## src/rtl/spi_word_fifo.sv

```systemverilog
// Word-wide TX/RX circular FIFOs bridging a processor bus and an SPI shift core.
// TX words are split into SPI chunks; received chunks are assembled into RX words.
module spi_word_fifo #(
  parameter int unsigned DATA_WIDTH     = 32,
  parameter int unsigned SPI_DATA_WIDTH = 8,
  parameter int unsigned BUF_SIZE       = 16,
  parameter int unsigned ATTR_WIDTH     = 4,
  parameter bit          MSB_FIRST      = 1'b1,
  localparam int unsigned CHUNKS        = DATA_WIDTH / SPI_DATA_WIDTH,
  localparam int unsigned CW            = $clog2(BUF_SIZE + 1)
) (
  input  logic                      clk,
  input  logic                      rst,
  input  logic                      wr,
  input  logic [DATA_WIDTH-1:0]     data_in,
  input  logic                      oe,
  output logic [DATA_WIDTH-1:0]     data_out,
  input  logic [ATTR_WIDTH-1:0]     attr_in,
  output logic [ATTR_WIDTH-1:0]     attr_out,
  output logic [SPI_DATA_WIDTH-1:0] spi_data_send,
  input  logic [SPI_DATA_WIDTH-1:0] spi_data_receive,
  input  logic                      spi_ready,
  output logic [CW-1:0]             tx_count,
  output logic [CW-1:0]             rx_count
);

  localparam int unsigned PW = $clog2(BUF_SIZE);
  localparam int unsigned IW = (CHUNKS > 1) ? $clog2(CHUNKS) : 1;

  logic [DATA_WIDTH-1:0] tx_mem [BUF_SIZE];
  logic [DATA_WIDTH-1:0] rx_mem [BUF_SIZE];
  logic [PW-1:0]         tx_wr_ptr, tx_rd_ptr, rx_wr_ptr, rx_rd_ptr;
  logic [IW-1:0]         tx_idx, rx_idx;
  logic [DATA_WIDTH-1:0] rx_asm, rx_word, tx_head;
  logic                  overflow, flush;
  logic                  tx_last, tx_pop, tx_push, rx_done, rx_pop, rx_push, ovf_evt;
  logic                  unused_attr;

  assign flush       = attr_in[0];
  assign unused_attr = ^attr_in[ATTR_WIDTH-1:1];

  function automatic int unsigned chunk_lsb(input int unsigned k);
    return MSB_FIRST ? (DATA_WIDTH - (k + 1) * SPI_DATA_WIDTH) : (k * SPI_DATA_WIDTH);
  endfunction

  function automatic logic [PW-1:0] ptr_inc(input logic [PW-1:0] p);
    return (p == PW'(BUF_SIZE - 1)) ? '0 : p + PW'(1);
  endfunction

  always_comb begin
    tx_head       = tx_mem[tx_rd_ptr];
    spi_data_send = '0;
    if (tx_count != '0) spi_data_send = tx_head[chunk_lsb(32'(tx_idx)) +: SPI_DATA_WIDTH];
  end

  // Completed word must include the chunk arriving this cycle.
  always_comb begin
    rx_word = rx_asm;
    for (int unsigned k = 0; k < CHUNKS; k++) begin
      if (32'(rx_idx) == k) rx_word[chunk_lsb(k) +: SPI_DATA_WIDTH] = spi_data_receive;
    end
  end

  always_comb begin
    tx_last = (tx_idx == IW'(CHUNKS - 1));
    tx_pop  = spi_ready && (tx_count != '0) && tx_last;
    // A full FIFO still accepts a write when the head leaves in the same cycle.
    tx_push = wr && ((tx_count != CW'(BUF_SIZE)) || tx_pop);
    rx_done = spi_ready && (rx_idx == IW'(CHUNKS - 1));
    rx_pop  = oe && (rx_count != '0);
    rx_push = rx_done && ((rx_count != CW'(BUF_SIZE)) || rx_pop);
    ovf_evt = (wr && !tx_push) || (rx_done && !rx_push);
  end

  always_comb begin
    attr_out    = '0;
    attr_out[0] = (rx_count != '0);
    attr_out[1] = (tx_count == '0);
    attr_out[2] = (tx_count == CW'(BUF_SIZE));
    attr_out[3] = overflow;
  end

  always_ff @(posedge clk) begin
    if (!rst && !flush) begin
      if (tx_push) tx_mem[tx_wr_ptr] <= data_in;
      if (rx_push) rx_mem[rx_wr_ptr] <= rx_word;
    end
  end

  always_ff @(posedge clk) begin
    if (rst) begin
      data_out <= '0;
    end else if (!flush && rx_pop) begin
      data_out <= rx_mem[rx_rd_ptr];
    end
  end

  always_ff @(posedge clk) begin
    if (rst || flush) begin
      tx_wr_ptr <= '0;
      tx_rd_ptr <= '0;
      rx_wr_ptr <= '0;
      rx_rd_ptr <= '0;
      tx_idx    <= '0;
      rx_idx    <= '0;
      tx_count  <= '0;
      rx_count  <= '0;
      rx_asm    <= '0;
      overflow  <= 1'b0;
    end else begin
      if (tx_push) tx_wr_ptr <= ptr_inc(tx_wr_ptr);
      if (spi_ready && (tx_count != '0)) begin
        if (tx_last) begin
          tx_idx    <= '0;
          tx_rd_ptr <= ptr_inc(tx_rd_ptr);
        end else begin
          tx_idx <= tx_idx + IW'(1);
        end
      end
      unique case ({tx_push, tx_pop})
        2'b10:   tx_count <= tx_count + CW'(1);
        2'b01:   tx_count <= tx_count - CW'(1);
        default: tx_count <= tx_count;
      endcase

      if (spi_ready) begin
        rx_asm <= rx_word;
        rx_idx <= rx_done ? '0 : rx_idx + IW'(1);
      end
      if (rx_push) rx_wr_ptr <= ptr_inc(rx_wr_ptr);
      if (rx_pop)  rx_rd_ptr <= ptr_inc(rx_rd_ptr);
      unique case ({rx_push, rx_pop})
        2'b10:   rx_count <= rx_count + CW'(1);
        2'b01:   rx_count <= rx_count - CW'(1);
        default: rx_count <= rx_count;
      endcase

      if (ovf_evt) overflow <= 1'b1;
    end
  end

endmodule

```

## config.mk

```make
export PLATFORM = ihp-sg13g2
export DESIGN_NAME = spi_word_fifo
export DESIGN_NICKNAME = d
export VERILOG_FILES = /design/src/rtl/spi_word_fifo.sv
export SDC_FILE = /design/constraint.sdc
export NUM_CORES = 1
export LEC_CHECK = 0
export BUFFER_PORTS_ARGS = -buffer_cell sg13g2_buf_2
export CAP_MARGIN = 20
export CELL_PAD_IN_SITES_DETAIL_PLACEMENT = 2
export CELL_PAD_IN_SITES_GLOBAL_PLACEMENT = 2
export CORE_AREA = 18 18 823 424
export CTS_CLUSTER_SIZE = 6
export DETAILED_ROUTE_END_ITERATION = 8
export DIE_AREA = 0 0 841 442
export GPL_TIMING_DRIVEN = 0
export PLACE_DENSITY = 0.62
export SLEW_MARGIN = 10
export SYNTH_ARGS = -nofsm -noshare
export SYNTH_HDL_FRONTEND = slang
export SYNTH_SLANG_ARGS = --single-unit
```

## constraint.sdc

```tcl
create_clock -name clk -period 3.5 [get_ports clk]
set_input_delay 0.7 -clock clk [delete_from_list [all_inputs] [get_ports clk]]
set_output_delay 0.7 -clock clk [all_outputs]
set_load 0.02 [all_outputs]
```

# Word-level counts from Yosys, hierarchy flattened
# Memories as Yosys holds them, arrays and structs flattened. A register that Yosys moved wholly into a read port is not among the register bits.
# Cells that the tools add are included.
dict set report word_totals {
  mem_count 2
  rom_bits 0
  word_cells 86
  inputBits 49
  register_bits 63
  mem_bits_rw 1024
  output_inout_bits 54
  latch_bits 0
}
# memory depth word_bits read_ports rd_clocked_by_memory_dff write_ports line
set memory_table {}
lappend memory_table {rx_mem 16 32 1 1 1 31} ;# logic [DATA_WIDTH-1:0] rx_mem [BUF_SIZE];
lappend memory_table {tx_mem 16 32 1 1 1 30} ;# logic [DATA_WIDTH-1:0] tx_mem [BUF_SIZE];
dict set report op_classes {
  n_reduce_logical 25
  n_bitwise 0
  shift 1
  add_sub_neg 12
  magnitude_cmp 0
  mux 21
  div 0
  eq_ne 15
  mul 0
}
# cell n
set op_table {}
lappend op_table {{2-to-1 mux 8 bit} 5}
lappend op_table {{variable part select 32 x 33 -> 8 bit} 1}
lappend op_table {{2-to-1 mux 4 bit} 6}
lappend op_table {{one-hot mux 5 bit (2 select lines)} 2}
lappend op_table {{adder 4 x 1 -> 4 bit, second input constant} 4}
lappend op_table {{== test 4 bit, second input constant} 4}
lappend op_table {{adder 5 x 1 -> 5 bit, second input constant} 2}
lappend op_table {{== test 2 bit, second input constant} 5}
lappend op_table {{logical AND 1 bit} 10}
lappend op_table {{inequality test 5 bit, second input constant} 2}
lappend op_table {{nonzero test 5 bit} 2}
lappend op_table {{subtractor 5 x 1 -> 5 bit, second input constant} 2}
lappend op_table {{subtractor 6 x 6 -> 7 bit, first input constant} 1}
lappend op_table {{== test 2 x 1 -> 1 bit, second input constant} 3}
lappend op_table {{2-to-1 mux 1 bit} 6}
lappend op_table {{== test 5 bit, second input constant} 1}
lappend op_table {{zero test 5 bit} 1}
lappend op_table {{adder 2 x 1 -> 2 bit, second input constant} 2}
lappend op_table {{zero test 1 bit} 4}
lappend op_table {{logical OR 1 bit} 4}
lappend op_table {{2-to-1 mux 2 bit} 2}
lappend op_table {{nonzero test 2 bit} 2}
lappend op_table {{adder 2 x 1 -> 3 bit, second input constant} 1}
lappend op_table {{zero test 2 bit} 1}
lappend op_table {{AND reduction 2 bit} 1}

# Longest topological paths before layout
# Gate-level depths: netlist of run 1.
dict set report logic_depth {
  depth_word 8
  depth_mapped 12
  depth_no_buf 7
}

# Worst setup path after synthesis of run 1
# No wires, ideal clock.
dict set report synth_timing {
  path_type {register to output}
  start {register with a tool-made name}
  end {output spi_data_send[5]}
  path_slack_ns 1.506
  path_stages_with_launch 9
  n_path_buf 4
  t_arrival_ns 1.294
  required_ns 2.800
  path_cell_list {dfrbpq_1 -> buf_2 -> buf_4 -> buf_4 -> buf_2 -> o21ai_1 -> a221oi_1 -> a221oi_1 -> nor4_1}
}
# item line
set synth_rtl {}
lappend synth_rtl {{to (decl)} 20} ;# output logic [SPI_DATA_WIDTH-1:0] spi_data_send,

==> tab_implementation.tex, run 1 <==
\begin{tabular}{lr}
\hline
Metric & Value \\
\hline
\multicolumn{2}{l}{\textbf{CTS}} \\
Number of H-tree levels & 5 \\
Clock-pin transition on the worst setup and hold timing paths & 0.02 ns \\
Buffers from clock root to sink, at most & 4 \\
Root buffer selected by CTS & sg13g2\_buf\_16 \\
CTS buffer count & 229 \\
Clock Sinks & about 1.1k \\
Clock latency at the later pin of the worst-skew pair & between 0.4 and 0.5 ns \\
CTS tree & done \\
\multicolumn{2}{l}{\textbf{Die}} \\
Number of placement rows & between 100 and 150 \\
Die Y & between 400 and 500 um \\
Placeable Area & 325400 um2 \\
X dimension of the die & 841 um \\
Die area & between 300000 and 400000 um2 \\
Initial Util & about 30\% \\
Tap cells & 0 \\
I/O pin count & roughly 100 \\
\multicolumn{2}{l}{\textbf{Job}} \\
Max-cap violations & 0 \\
\multicolumn{2}{l}{\textbf{Routing}} \\
Routed via count divided by cell count & between 6 and 7 \\
Count of vias placed by the detailed router & roughly 36k \\
Detailed-routing wirelength on Metal2 & about 110000 um \\
Metal4 wire length & around 1100 um \\
Detail Route Antenna Nets & 0 \\
Routed wire per std cell & roughly 55 um \\
Detailed Route Iter0 Violations & 1227 \\
DR DRC count & 0 \\
Wire length on Metal3 & slightly above 200000 um \\
Final routed wirelength across all metal layers & approximately 320000 um \\
Number of search-and-repair iterations in the first detailed-routing pass & 5 \\
\multicolumn{2}{l}{\textbf{STA}} \\
Largest clock skew in the final design & about 0.017 ns \\
Post-Route Setup TNS & 0 ns \\
Number of max-fanout violations in the final report & 0 \\
Period minus WS final & 3.289 ns \\
Post-layout worst setup margin & 0.2109 ns \\
Maximum clock frequency & between 300 and 400 MHz \\
Final slew viol count & 0 \\
Transition time at the pin with the least slew margin & approximately 0.79 ns \\
Final period util & between 90\% and 100\% \\
Max-Slew Margin vs Limit & $\sim$70\% \\
Unrepaired setup endpoints after global routing & true \\
Setup-violating endpoint count in the final report & 0 \\
Hold slack & $\sim$0.28 ns \\
Final hold violations & 0 \\
\multicolumn{2}{l}{\textbf{Global route}} \\
Number of global-route vias before repair & 41.26k \\
GRT Residual Overflow & 0 \\
Wire length of the first global-routing pass & $\sim$430000 um \\
GRT Resource Usage Total & 10.92\% \\
Largest net degree at the start of global routing & 9 \\
Initial antenna violation count & 6 \\
\multicolumn{2}{l}{\textbf{Synthesis}} \\
Number of instances in the synthesized netlist & between 4k and 5k \\
Flip-flop cell with the highest count after synthesis & sg13g2\_dfrbpq\_1 \\
Sequential share of the synthesized area & 56.80\% \\
Yosys warns & 1 \\
Number of distinct standard cells referenced by the synthesized netlist & 41 \\
Per-instance average area after synthesis & roughly 23 um2 \\
Cell Area, Synth & about 97000 um2 \\
Register bit total from synthesis & $\sim$1.1k \\
\multicolumn{2}{l}{\textbf{Pwr}} \\
Total design power & about 33 mW \\
Worst vdd rail ir drop & slightly above 8 mV \\
Cell leakage power & between 10000 and 15000 nW \\
Power per cell area & around 280 nW/um2 \\
\multicolumn{2}{l}{\textbf{Placement}} \\
Global placement routability congestion & roughly 0.47 \\
Placed instance count & $\sim$5.7k \\
Post-Place Setup Slack & -1.459 ns \\
DPL Wire Length & around 260000 um \\
Number of buffers inserted by port buffering & 58 \\
Total cell area at the placement stage & $\sim$110000 um2 \\
\multicolumn{2}{l}{\textbf{Setup path}} \\
Startpoint Class & register \\
Crit. End Element & primary output \\
Data arrival time of the critical path & 2.59 ns \\
Setup Crit Path Kind & register to primary output \\
Maximum fanout along the worst path & 8 \\
Required @ worst endpoint & between 2 and 3 ns \\
\multicolumn{2}{l}{\textbf{Layout}} \\
NumNets Final & between 5k and 6k \\
Area delta synth->final & 23.63\% \\
Post-Layout Inst Area & roughly 120000 um2 \\
Ratio of cells with drive above 1 in the final layout & a little under an eighth \\
Number of standard cells in the final layout excluding fillers & just under 6k \\
Utilization of the core after routing & a little under two fifths \\
\multicolumn{2}{l}{\textbf{Outcome}} \\
Run status & completed \\
\multicolumn{2}{l}{\textbf{Hold path}} \\
Type of the most critical hold path & register to register \\
\hline
\end{tabular}
## registers in the layout, summed over array words and instances (netlist names), 5 cells and up, named ones only
signal	flops
tx_mem	512
rx_mem	512
rx_asm	32
tx_count	5
rx_count	5
data_out	32
## per-layer routing
layer	GRT usage, %	share of wire (%)	up-vias
Metal5	0.3480	0.98	-
Metal4	0.01967	0.34	61
Metal3	25.49	63	312
Metal2	16.76	36	17350
Metal1	-	-	18170
## kinds of logic (layout without fill, tap and decap cells)
group,after synthesis,count (layout),synth area share [%]
AOI/OAI and AO/OA,758,758,7.361
and+or+nand+nor,900,900,7.358
xor gates and xnor gates,29,29,0.4346
other,1,1125,0.007493
buffers and inverters,532,1171,7.672
DFF,1123,1123,56.80
muxes,796,796,20.37
## power by group
part	switching [mW]	internal, mW
clock network	4.76	9.67
registers	0.0791	17.7
logic	0.605	0.390
total	5.45	27.7
## worst paths after layout
check,from,to,slack [ns],cells after the start
min,rx_mem[2][19]$_DFFE_PP_,rx_mem[2][19]$_DFFE_PP_,0.28,2
max reg2reg,rx_idx[0]$_SDFFE_PP0P_,rx_mem[4][27]$_DFFE_PP_,0.83,14
min reg2reg,rx_mem[2][19]$_DFFE_PP_,rx_mem[2][19]$_DFFE_PP_,0.28,2
max,register,spi_data_send[4],0.21,10
## cells in the mapped netlist (10+ instances only)
master / count / area share (%)
sg13g2_dfrbpq_1: 1123 / 57
sg13g2_mux2_1: 501 / 9.4
sg13g2_o21ai_1: 378 / 3.5
sg13g2_nand2_1: 362 / 2.7
sg13g2_nor2_1: 326 / 2.4
sg13g2_a21oi_1: 294 / 2.8
sg13g2_mux4_1: 262 / 10
sg13g2_buf_1: 191 / 1.4
sg13g2_buf_8: 93 / 2.3
sg13g2_buf_4: 84 / 1.3
sg13g2_buf_2: 71 / 0.66
sg13g2_nand2b_1: 58 / 0.54
sg13g2_a22oi_1: 55 / 0.62
sg13g2_inv_1: 55 / 0.31
sg13g2_buf_16: 37 / 1.7
sg13g2_mux2_2: 33 / 0.68
sg13g2_nor2b_1: 32 / 0.30
sg13g2_nand3_1: 29 / 0.27
sg13g2_a221oi_1: 20 / 0.30
sg13g2_and2_1: 18 / 0.17
sg13g2_nand4_1: 15 / 0.17
sg13g2_xor2_1: 15 / 0.22
sg13g2_xnor2_1: 14 / 0.21
sg13g2_nor3_1: 11 / 0.10
sg13g2_or2_1: 10 / 0.094
## layout by cell type (no fill, tap or decap), types with 93 or more instances in the layout
cell / netlist / final
sg13g2_a21oi_1: 294 / 293
sg13g2_buf_1: 191 / 484
sg13g2_buf_16: 37 / 282
sg13g2_buf_2: 71 / 129
sg13g2_buf_4: 84 / 93
sg13g2_buf_8: 93 / 125
sg13g2_dfrbpq_1: 1123 / 1121
sg13g2_mux2_1: 501 / 501
sg13g2_mux4_1: 262 / 262
sg13g2_nand2_1: 362 / 361
sg13g2_nor2_1: 326 / 319
sg13g2_o21ai_1: 378 / 378
sg13g2_tiehi: 1 / 1123
## worst max-delay path: stages (launching register included)
cell             delay (ns)
sg13g2_dfrbpq_2        0.21
sg13g2_buf_4           0.11
sg13g2_buf_8           0.09
sg13g2_buf_2           0.17
sg13g2_buf_4           0.29
sg13g2_mux4_1          0.42
sg13g2_nand3_1         0.35
sg13g2_nand4_1         0.14
sg13g2_a221oi_1        0.06
sg13g2_a21oi_1         0.18
sg13g2_buf_2           0.15
## what timing repair did
item,CTS,global route
gates cloned,0,0
pin swaps,10,8
hold buffers,0,0
endpoints found under the setup margin,8,8
setup buffers,8,8
gates resized for setup,139,33
## final cells by class
| type | instances | area (um2) |
|---|---|---|
| diodes | 2 | 10.89 |
| plain buffers | 470 | 7468 |
| clock buffers | 233 | 10570 |
| clock inverters | 2 | 16.33 |
| fillers | 20620 | 205600 |
| inverters | 56 | 319.3 |
| multi-input cells | 2483 | 34470 |
| flip-flops and latches | 1123 | 55020 |
| tie cells | 1123 | 8150 |
| repair buffers | 410 | 3736 |
No activity file was read; power rests on OpenSTA's default activity.
==> run 2: changes to the inputs <==
CTS_BUF_LIST = sg13g2_buf_2 sg13g2_buf_4 sg13g2_buf_8   (was unset)
==> tab_implementation.tex, run 2 (synthesized netlist as in run 1, its figures left out) <==
\begin{tabular}{lr}
\hline
Metric & Value \\
\hline
\multicolumn{2}{l}{\textbf{Die}} \\
Die area & 371700 um2 (unchanged) \\
Number of placement rows & 107 (unchanged) \\
I/O pin count & 103 (unchanged) \\
Die Y & 442 um (unchanged) \\
X dimension of the die & 841 um (unchanged) \\
Placeable Area & 325400 um2 (unchanged) \\
Tap cells & 0 (unchanged) \\
Initial Util & 29.77\% (unchanged) \\
\multicolumn{2}{l}{\textbf{STA}} \\
Unrepaired setup endpoints after global routing & true (unchanged) \\
Largest clock skew in the final design & 0.03061 ns (was 0.01663 ns) \\
Final period util & 100.6\% (was 93.97\%) \\
Maximum clock frequency & 284.0 MHz (was 304.0 MHz) \\
Max-Slew Margin vs Limit & 70.62\% (was 68.58\%) \\
Period minus WS final & 3.521 ns (was 3.289 ns) \\
Transition time at the pin with the least slew margin & 0.7367 ns (was 0.7879 ns) \\
Final hold violations & 0 (unchanged) \\
Setup-violating endpoint count in the final report & 1 (was 0) \\
Number of max-fanout violations in the final report & 0 (unchanged) \\
Post-layout worst setup margin & -0.02071 ns (was 0.2109 ns) \\
Final slew viol count & 0 (unchanged) \\
\multicolumn{2}{l}{\textbf{CTS}} \\
Clock-pin transition on the worst setup and hold timing paths & 0.03 ns (was 0.02 ns) \\
Hold buffer count at cts & 0 (unchanged) \\
Buffers from clock root to sink, at most & 4 (unchanged) \\
Clock latency at the later pin of the worst-skew pair & 0.48 ns (was 0.41 ns) \\
Number of H-tree levels & 5 (unchanged) \\
CTS buffer count & 229 (unchanged) \\
Root buffer selected by CTS & sg13g2\_buf\_8 (was sg13g2\_buf\_16) \\
CTS tree & done (unchanged) \\
Clock Sinks & 1123 (unchanged) \\
\multicolumn{2}{l}{\textbf{Global route}} \\
Largest net degree at the start of global routing & 9 (unchanged) \\
Number of global-route vias before repair & 41.27k (was 41.26k) \\
Wire length of the first global-routing pass & 429400 um (was 429800 um) \\
GRT Resource Usage Total & 10.92\% (about the same) \\
GRT Residual Overflow & 0 (unchanged) \\
Initial antenna violation count & 6 (unchanged) \\
\multicolumn{2}{l}{\textbf{Layout}} \\
Ratio of cells with drive above 1 in the final layout & 12.03\% (was 11.92\%) \\
Commonest non-fill, non-tap cell in the layout & sg13g2\_tiehi (unchanged) \\
Number of standard cells in the final layout excluding fillers & 5909 (was 5902) \\
Biggest regs & rx\_mem (512), tx\_mem (512) (unchanged) \\
NumNets Final & 5953 (was 5945) \\
Area delta synth->final & 18.78\% (was 23.63\%) \\
Commonest cells after routing, fill and taps aside & sg13g2\_tiehi, sg13g2\_dfrbpq\_1, sg13g2\_mux2\_1, sg13g2\_buf\_1, sg13g2\_o21ai\_1 (unchanged) \\
\multicolumn{2}{l}{\textbf{Routing}} \\
DR DRC count & 0 (unchanged) \\
Detailed-routing wirelength on Metal2 & 114200 um (was 114400 um) \\
Detailed Route Iter0 Violations & 1208 (was 1227) \\
Detail Route Antenna Nets & 0 (unchanged) \\
Wire length on Metal3 & 203300 um (was 203200 um) \\
Routed via count divided by cell count & 6.067 (was 6.081) \\
Final routed wirelength across all metal layers & 321800 um (was 321900 um) \\
Number of search-and-repair iterations in the first detailed-routing pass & 4 (was 5) \\
Routed wire per std cell & 54.46 um (was 54.53 um) \\
Count of vias placed by the detailed router & 35.85k (was 35.89k) \\
Metal4 wire length & 990 um (was 1081 um) \\
\multicolumn{2}{l}{\textbf{Outcome}} \\
Violations in the final reports & negative setup slack \\
Run status & finished, violations left (was completed) \\
\multicolumn{2}{l}{\textbf{Hold path}} \\
Type of the most critical hold path & register to register (unchanged) \\
\multicolumn{2}{l}{\textbf{Setup path}} \\
Max incr delay on CP & 0.64 ns (was 0.42 ns) \\
Crit path max-delay family & buffers and inverters (unchanged) \\
Crit. End Element & primary output (unchanged) \\
Master of the slowest instance on the critical path & sg13g2\_nand4\_1 (was sg13g2\_mux4\_1) \\
Data arrival time of the critical path & 2.82 ns (was 2.59 ns) \\
Maximum fanout along the worst path & 7 (was 8) \\
Required @ worst endpoint & 2.80 ns (about the same) \\
Cell mode on critical path & sg13g2\_buf\_1 \\
List of cells traversed by the critical path & buf\_16 -> nor4\_2 -> nand2\_2 -> buf\_4 -> buf\_1 -> buf\_1 -> nand4\_1 -> a221oi\_1 -> buf\_2 (was buf\_4 -> buf\_8 -> buf\_2 -> buf\_4 -> mux4\_1 -> nand3\_1 -> nand4\_1 -> a221oi\_1 -> a21oi\_1 -> buf\_2) \\
Startpoint Class & register (unchanged) \\
Setup Crit Path Kind & register to primary output (unchanged) \\
Count of buffer and inverter cells on the critical path & 5 (unchanged) \\
\multicolumn{2}{l}{\textbf{Pwr}} \\
Cell leakage power & 13730 nW (was 13590 nW) \\
Power per cell area & 239.5 nW/um2 (was 277.3 nW/um2) \\
Worst vdd rail ir drop & 3.862 mV (was 8.108 mV) \\
Total design power & 27.56 mW (was 33.20 mW) \\
\multicolumn{2}{l}{\textbf{Placement}} \\
DPL Wire Length & 264000 um (unchanged) \\
Number of buffers inserted by port buffering & 58 (unchanged) \\
Global placement routability congestion & 0.4652 (unchanged) \\
Placed instance count & 5655 (unchanged) \\
\multicolumn{2}{l}{\textbf{Job}} \\
Max-cap violations & 0 (unchanged) \\
\hline
\end{tabular}
[run 2: changes by cell type in the layout (fill, tap and decap cells not counted), sizes merged]
cell | before | now
antennanp | 2 | 1
buf | 1113 | 1121
[run 2: path summary, 6_finish.rpt]
| check | start | end | slack [ns] | depth (start not counted) |
|---|---|---|---|---|
| max | tx_count[0]$_SDFFE_PP0P_ | spi_data_send[7] | -0.02 | 9 |
| min | rx_mem[4][24]$_DFFE_PP_ | rx_mem[4][24]$_DFFE_PP_ | 0.28 | 2 |
| max reg2reg | rx_count[2]$_SDFFE_PP0P_ | rx_mem[4][21]$_DFFE_PP_ | 0.83 | 13 |
| min reg2reg | rx_mem[4][24]$_DFFE_PP_ | rx_mem[4][24]$_DFFE_PP_ | 0.28 | 2 |
[run 2: cell type report]
cell class | count | area (um2)
clock inverters | 2 | 16.33
diodes | 1 | 5.443
multi-input cells | 2483 | 34480
plain buffers | 470 | 7593
clock buffers | 233 | 5496
fillers | 21010 | 210300
tie cells | 1123 | 8150
inverters | 56 | 326.6
flip-flops and latches | 1123 | 55020
repair buffers | 418 | 3966
[run 2: timing repair]
item | CTS | global route
pin swaps | 10 | 11
hold endpoints to repair | 0 | 0
setup endpoints to repair | 8 | 8
setup buffers | 17 | 7
gates resized for setup | 147 | 53
[run 2: metal layers]
metal   global-route usage (%)  part of all wire [%]
Metal2                   16.68                    35
Metal3                   25.49                    63
Metal4                 0.03934                  0.31
Metal5                  0.3839                   1.0
[run 2: power by group]
part	total, mW	switching (mW)	internal, mW
registers	17.7	0.0801	17.6
clock network	8.83	3.92	4.90
logic	1.00	0.609	0.390
[run 2: stage by stage]
| step | utilization, % | hold WS, ns | setup slack, ns | setup TNS (ns) | area, um2 |
|---|---|---|---|---|---|
| after floorplan | - | 0.2620 | 1.506 | 0 | 105000 |
| after global placement | 32.43 | 0.2708 | -0.03577 | -0.03577 | 105500 |
| after detailed placement | 33.18 | 0.2765 | -1.459 | -7.358 | 108000 |
| after CTS | 35.21 | 0.2841 | -0.01024 | -0.01569 | 114600 |
| after global routing | 35.36 | 0.2907 | -0.06217 | -0.06818 | 115100 |
| final | 35.36 | 0.2821 | -0.02071 | -0.02071 | 115100 |
[run 2: worst reg2reg max path, stage delays in order (launching register included)]
cell,delay (ns)
sg13g2_dfrbpq_1,0.25
sg13g2_buf_4,0.13
sg13g2_nor4_1,0.24
sg13g2_a21oi_2,0.12
sg13g2_buf_4,0.12
sg13g2_nand3_1,0.08
sg13g2_buf_8,0.11
sg13g2_or3_1,0.10
sg13g2_buf_8,0.10
sg13g2_buf_1,0.46
sg13g2_buf_8,0.21
sg13g2_buf_1,0.39
sg13g2_nand2_1,0.15
sg13g2_o21ai_1,0.07
==> run 3: changes to the inputs <==
ABC_AREA = 1   (was unset)
CORE_AREA = 18 18 843 434   (was 18 18 823 424)
DIE_AREA = 0 0 861 452   (was 0 0 841 442)
PLACE_DENSITY = 0.66   (was 0.62)
==> tab_implementation.tex, run 3 <==
\begin{tabular}{lr}
\hline
Metric & Value \\
\hline
\multicolumn{2}{l}{\textbf{Placement}} \\
DPL Wire Length & 351800 um (was 264000 um) \\
Total cell area at the placement stage & 114500 um2 (was 108000 um2) \\
Placed instance count & 7726 (was 5655) \\
Number of buffers inserted by port buffering & 97 (was 58) \\
Global placement routability congestion & 0.4950 (was 0.4652) \\
\multicolumn{2}{l}{\textbf{Routing}} \\
Detailed Route Iter0 Violations & 4331 (was 1208) \\
Final routed wirelength across all metal layers & 445900 um (was 321800 um) \\
DR DRC count & 0 (unchanged) \\
Count of vias placed by the detailed router & 51.29k (was 35.85k) \\
Routed wire per std cell & 56.04 um (was 54.46 um) \\
Number of search-and-repair iterations in the first detailed-routing pass & 5 (was 4) \\
Routed via count divided by cell count & 6.446 (was 6.067) \\
Detail Route Antenna Nets & 0 (unchanged) \\
\multicolumn{2}{l}{\textbf{CTS}} \\
Root buffer selected by CTS & sg13g2\_buf\_8 (unchanged) \\
Buffers from clock root to sink, at most & 4 (unchanged) \\
Number of H-tree levels & 5 (unchanged) \\
CTS buffer count & 229 (unchanged) \\
Clock-pin transition on the worst setup and hold timing paths & 0.03 ns (about the same) \\
Clock latency at the later pin of the worst-skew pair & 0.48 ns (about the same) \\
CTS tree & done (unchanged) \\
Clock Sinks & 1123 (unchanged) \\
Hold buffer count at cts & 0 (unchanged) \\
\multicolumn{2}{l}{\textbf{Synthesis}} \\
Portion of netlist area occupied by mux cells & 0.01782\% (was 20.37\%) \\
Post-synth top area share & 54.02\% (was 56.80\%) \\
Number of instances in the synthesized netlist & 6002 (was 4139) \\
Area fraction in compound gates after synthesis & 16.16\% (was 7.361\%) \\
Yosys warns & 1 (unchanged) \\
Area fraction in and, or, nand and nor cells after synthesis & 19.16\% (was 7.358\%) \\
Dominant combinational cell family by area after synthesis & simple AND/OR/NAND/NOR gates (was multiplexers) \\
Xor/xnor cell area share of the yosys netlist & 0.1140\% (was 0.4346\%) \\
Number of distinct standard cells referenced by the synthesized netlist & 32 (was 41) \\
Leading area contributor after synthesis & sg13g2\_dfrbpq\_1 (unchanged) \\
Cell Area, Synth & 101800 um2 (was 96870 um2) \\
Per-instance average area after synthesis & 16.97 um2 (was 23.40 um2) \\
Register bit total from synthesis & 1123 (unchanged) \\
Flip-flop cell with the highest count after synthesis & sg13g2\_dfrbpq\_1 (unchanged) \\
Largest cells by area after synthesis & sg13g2\_dfrbpq\_1, sg13g2\_o21ai\_1, sg13g2\_a21oi\_1 (was sg13g2\_dfrbpq\_1, sg13g2\_mux4\_1, sg13g2\_mux2\_1) \\
Sequential share of the synthesized area & 54.02\% (was 56.80\%) \\
Count leader, synth & sg13g2\_dfrbpq\_1 (unchanged) \\
Commonest cells in the synthesized netlist & sg13g2\_dfrbpq\_1, sg13g2\_o21ai\_1, sg13g2\_a21oi\_1, sg13g2\_nand2\_1, sg13g2\_nand3\_1 (was sg13g2\_dfrbpq\_1, sg13g2\_mux2\_1, sg13g2\_o21ai\_1, sg13g2\_nand2\_1, sg13g2\_nor2\_1) \\
\multicolumn{2}{l}{\textbf{Pwr}} \\
Sw Share & 17.87\% (was 16.73\%) \\
Total design power & 27.66 mW (was 27.56 mW) \\
Gate power share & 4.0\% (was 3.6\%) \\
Share of power burned in the clock network & 32.4\% (was 32.0\%) \\
Power per cell area & 228.2 nW/um2 (was 239.5 nW/um2) \\
Internal Pwr Total & 22.71 mW (was 22.93 mW) \\
Worst vdd rail ir drop & 5.478 mV (was 3.862 mV) \\
Cell leakage power & 14080 nW (was 13730 nW) \\
Power share of the sequential group & 63.6\% (was 64.3\%) \\
Switching power total & 4.945 mW (was 4.611 mW) \\
\multicolumn{2}{l}{\textbf{STA}} \\
Final period util & 97.01\% (was 100.6\%) \\
Maximum clock frequency & 294.5 MHz (was 284.0 MHz) \\
Setup-violating endpoint count in the final report & 0 (was 1) \\
Final hold violations & 0 (unchanged) \\
Transition time at the pin with the least slew margin & 0.7618 ns (was 0.7367 ns) \\
Post-Route Setup TNS & 0 ns (was -0.02071 ns) \\
Max-Slew Margin vs Limit & 69.62\% (was 70.62\%) \\
Number of max-fanout violations in the final report & 0 (unchanged) \\
Period minus WS final & 3.395 ns (was 3.521 ns) \\
Largest clock skew in the final design & 0.01927 ns (was 0.03061 ns) \\
Final slew viol count & 0 (unchanged) \\
\multicolumn{2}{l}{\textbf{Hold path}} \\
Type of the most critical hold path & register to register (unchanged) \\
Hold wc startpoint & tx\_mem[14][22]\$\_DFFE\_PP\_ (was rx\_mem[4][24]\$\_DFFE\_PP\_) \\
\multicolumn{2}{l}{\textbf{Setup path}} \\
List of cells traversed by the critical path & buf\_2 -> buf\_2 -> nor2\_2 -> buf\_1 -> buf\_1 -> nand2\_2 -> nor3\_2 -> and2\_1 -> buf\_8 -> buf\_1 -> buf\_4 -> buf\_1 -> a21oi\_1 (was buf\_16 -> nor4\_2 -> nand2\_2 -> buf\_4 -> buf\_1 -> buf\_1 -> nand4\_1 -> a221oi\_1 -> buf\_2) \\
Count of buffer and inverter cells on the critical path & 8 (was 5) \\
Launching point of the worst reg2reg path & rx\_rd\_ptr[2]\$\_SDFFE\_PP0P\_ (was rx\_count[2]\$\_SDFFE\_PP0P\_) \\
Maximum fanout along the worst path & 8 (was 7) \\
Startpoint Class & input pin (was register) \\
Setup Crit Path Kind & input pin to register (was register to primary output) \\
Crit path max-delay family & buffers and inverters (unchanged) \\
Master of the slowest instance on the critical path & sg13g2\_buf\_1 (was sg13g2\_nand4\_1) \\
Data arrival time of the critical path & 3.72 ns (was 2.82 ns) \\
Crit. End Element & register (was primary output) \\
Required @ worst endpoint & 3.82 ns (was 2.80 ns) \\
Origin of the worst setup path & rst (was tx\_count[0]\$\_SDFFE\_PP0P\_) \\
Cell mode on critical path & sg13g2\_buf\_1 (unchanged) \\
Max incr delay on CP & 0.41 ns (was 0.64 ns) \\
\multicolumn{2}{l}{\textbf{Layout}} \\
Post-Layout Inst Area & 121200 um2 (was 115100 um2) \\
Commonest non-fill, non-tap cell in the layout & sg13g2\_tiehi (unchanged) \\
Biggest regs & rx\_mem (512), tx\_mem (512) (unchanged) \\
Commonest cells after routing, fill and taps aside & sg13g2\_tiehi, sg13g2\_dfrbpq\_1, sg13g2\_o21ai\_1, sg13g2\_a21oi\_1, sg13g2\_buf\_1 (was sg13g2\_tiehi, sg13g2\_dfrbpq\_1, sg13g2\_mux2\_1, sg13g2\_buf\_1, sg13g2\_o21ai\_1) \\
Ratio of cells with drive above 1 in the final layout & 15.18\% (was 12.03\%) \\
Number of standard cells in the final layout excluding fillers & 7956 (was 5909) \\
Antenna diode count & 0 (was 1) \\
NumNets Final & 8001 (was 5953) \\
Area delta synth->final & 19.02\% (was 18.78\%) \\
Utilization of the core after routing & 35.67\% (was 35.36\%) \\
\multicolumn{2}{l}{\textbf{Global route}} \\
GRT Resource Usage Total & 14.33\% (was 10.92\%) \\
Initial antenna violation count & 10 (was 6) \\
Largest net degree at the start of global routing & 9 (unchanged) \\
Wire length of the first global-routing pass & 574700 um (was 429400 um) \\
Number of global-route vias before repair & 51.80k (was 41.27k) \\
GRT Residual Overflow & 0 (unchanged) \\
\multicolumn{2}{l}{\textbf{Die}} \\
Initial Util & 29.97\% (was 29.77\%) \\
Tap cells & 0 (unchanged) \\
I/O pin count & 103 (unchanged) \\
X dimension of the die & 861 um (was 841 um) \\
Number of placement rows & 109 (was 107) \\
Die area & 389200 um2 (was 371700 um2) \\
Die Y & 452 um (was 442 um) \\
Placeable Area & 339800 um2 (was 325400 um2) \\
\multicolumn{2}{l}{\textbf{Outcome}} \\
Run status & completed (was finished, violations left) \\
\multicolumn{2}{l}{\textbf{Job}} \\
Max-cap violations & 0 (unchanged) \\
\hline
\end{tabular}
## run 3: per-stage QoR
| step | setup slack [ns] | hold WS [ns] |
|---|---|---|
| after floorplan | 1.663 | 0.2572 |
| after global placement | -0.2094 | 0.2733 |
| after detailed placement | -0.9596 | 0.2784 |
| after CTS | -0.04444 | 0.2875 |
| after global routing | -0.009492 | 0.2969 |
| final | 0.1047 | 0.2857 |
## run 3: routing by layer
| metal | wire length (um) | global-route usage (%) | share of wire (%) |
|---|---|---|---|
| Metal3 | 210800 | 24.77 | 47 |
| Metal2 | 209800 | 32.02 | 47 |
| Metal5 | 2304 | 0.1603 | 0.52 |
| Metal4 | 22980 | 1.070 | 5.2 |
## run 3: power by group through the flow
| stage | combinational, mW | sequential (mW) | clock (mW) |
|---|---|---|---|
| after global routing | 1.21 | 17.6 | 9.40 |
| after CTS | 1.07 | 17.6 | 8.84 |
| final | 1.11 | 17.6 | 8.97 |
| after floorplan | 0.620 | 17.7 | 0 |
| after detailed placement | 1.05 | 17.7 | 0 |
| after global placement | 0.987 | 17.7 | 0 |
## run 3: timing repair
item | CTS | global route
setup endpoints to repair | 219 | 82
setup buffers | 0 | 0
resized for setup | 211 | 75
pin swaps | 10 | 17
## run 3: worst paths after layout
check                                   end  slack, ns  cells past startpoint
setup / recovery    rx_mem[8][25]$_DFFE_PP_       0.10                     13
hold / removal     tx_mem[14][22]$_DFFE_PP_       0.29                      2
setup reg to reg  data_out[30]$_SDFFE_PP0P_       0.24                     10
hold reg to reg    tx_mem[14][22]$_DFFE_PP_       0.29                      2
## run 3: worst min-delay path: cells and delay by family (launching register included)
kind             cells  cell delay [ns]
flip-flops           1             0.18
AND/OR/NAND/NOR      1             0.04
AO/OA/AOI/OAI        1             0.04
## run 3: layout make-up
class	count	area (um2)
repair buffers	602	5358
clock inverters	2	16.33
multi-input cells	4032	36230
inverters	267	1477
clock buffers	233	5496
tie cells	1123	8150
plain buffers	574	9460
fillers	23160	218600
flip-flops and latches	1123	55020
## run 3: cells by family after synthesis
group / count (synthesis)
AO/OA/AOI/OAI: 1771
XOR/XNOR: 8
buffers and inverters: 846
flip-flops: 1123
multiplexers: 1
other: 1
AND/OR/NAND/NOR: 2252
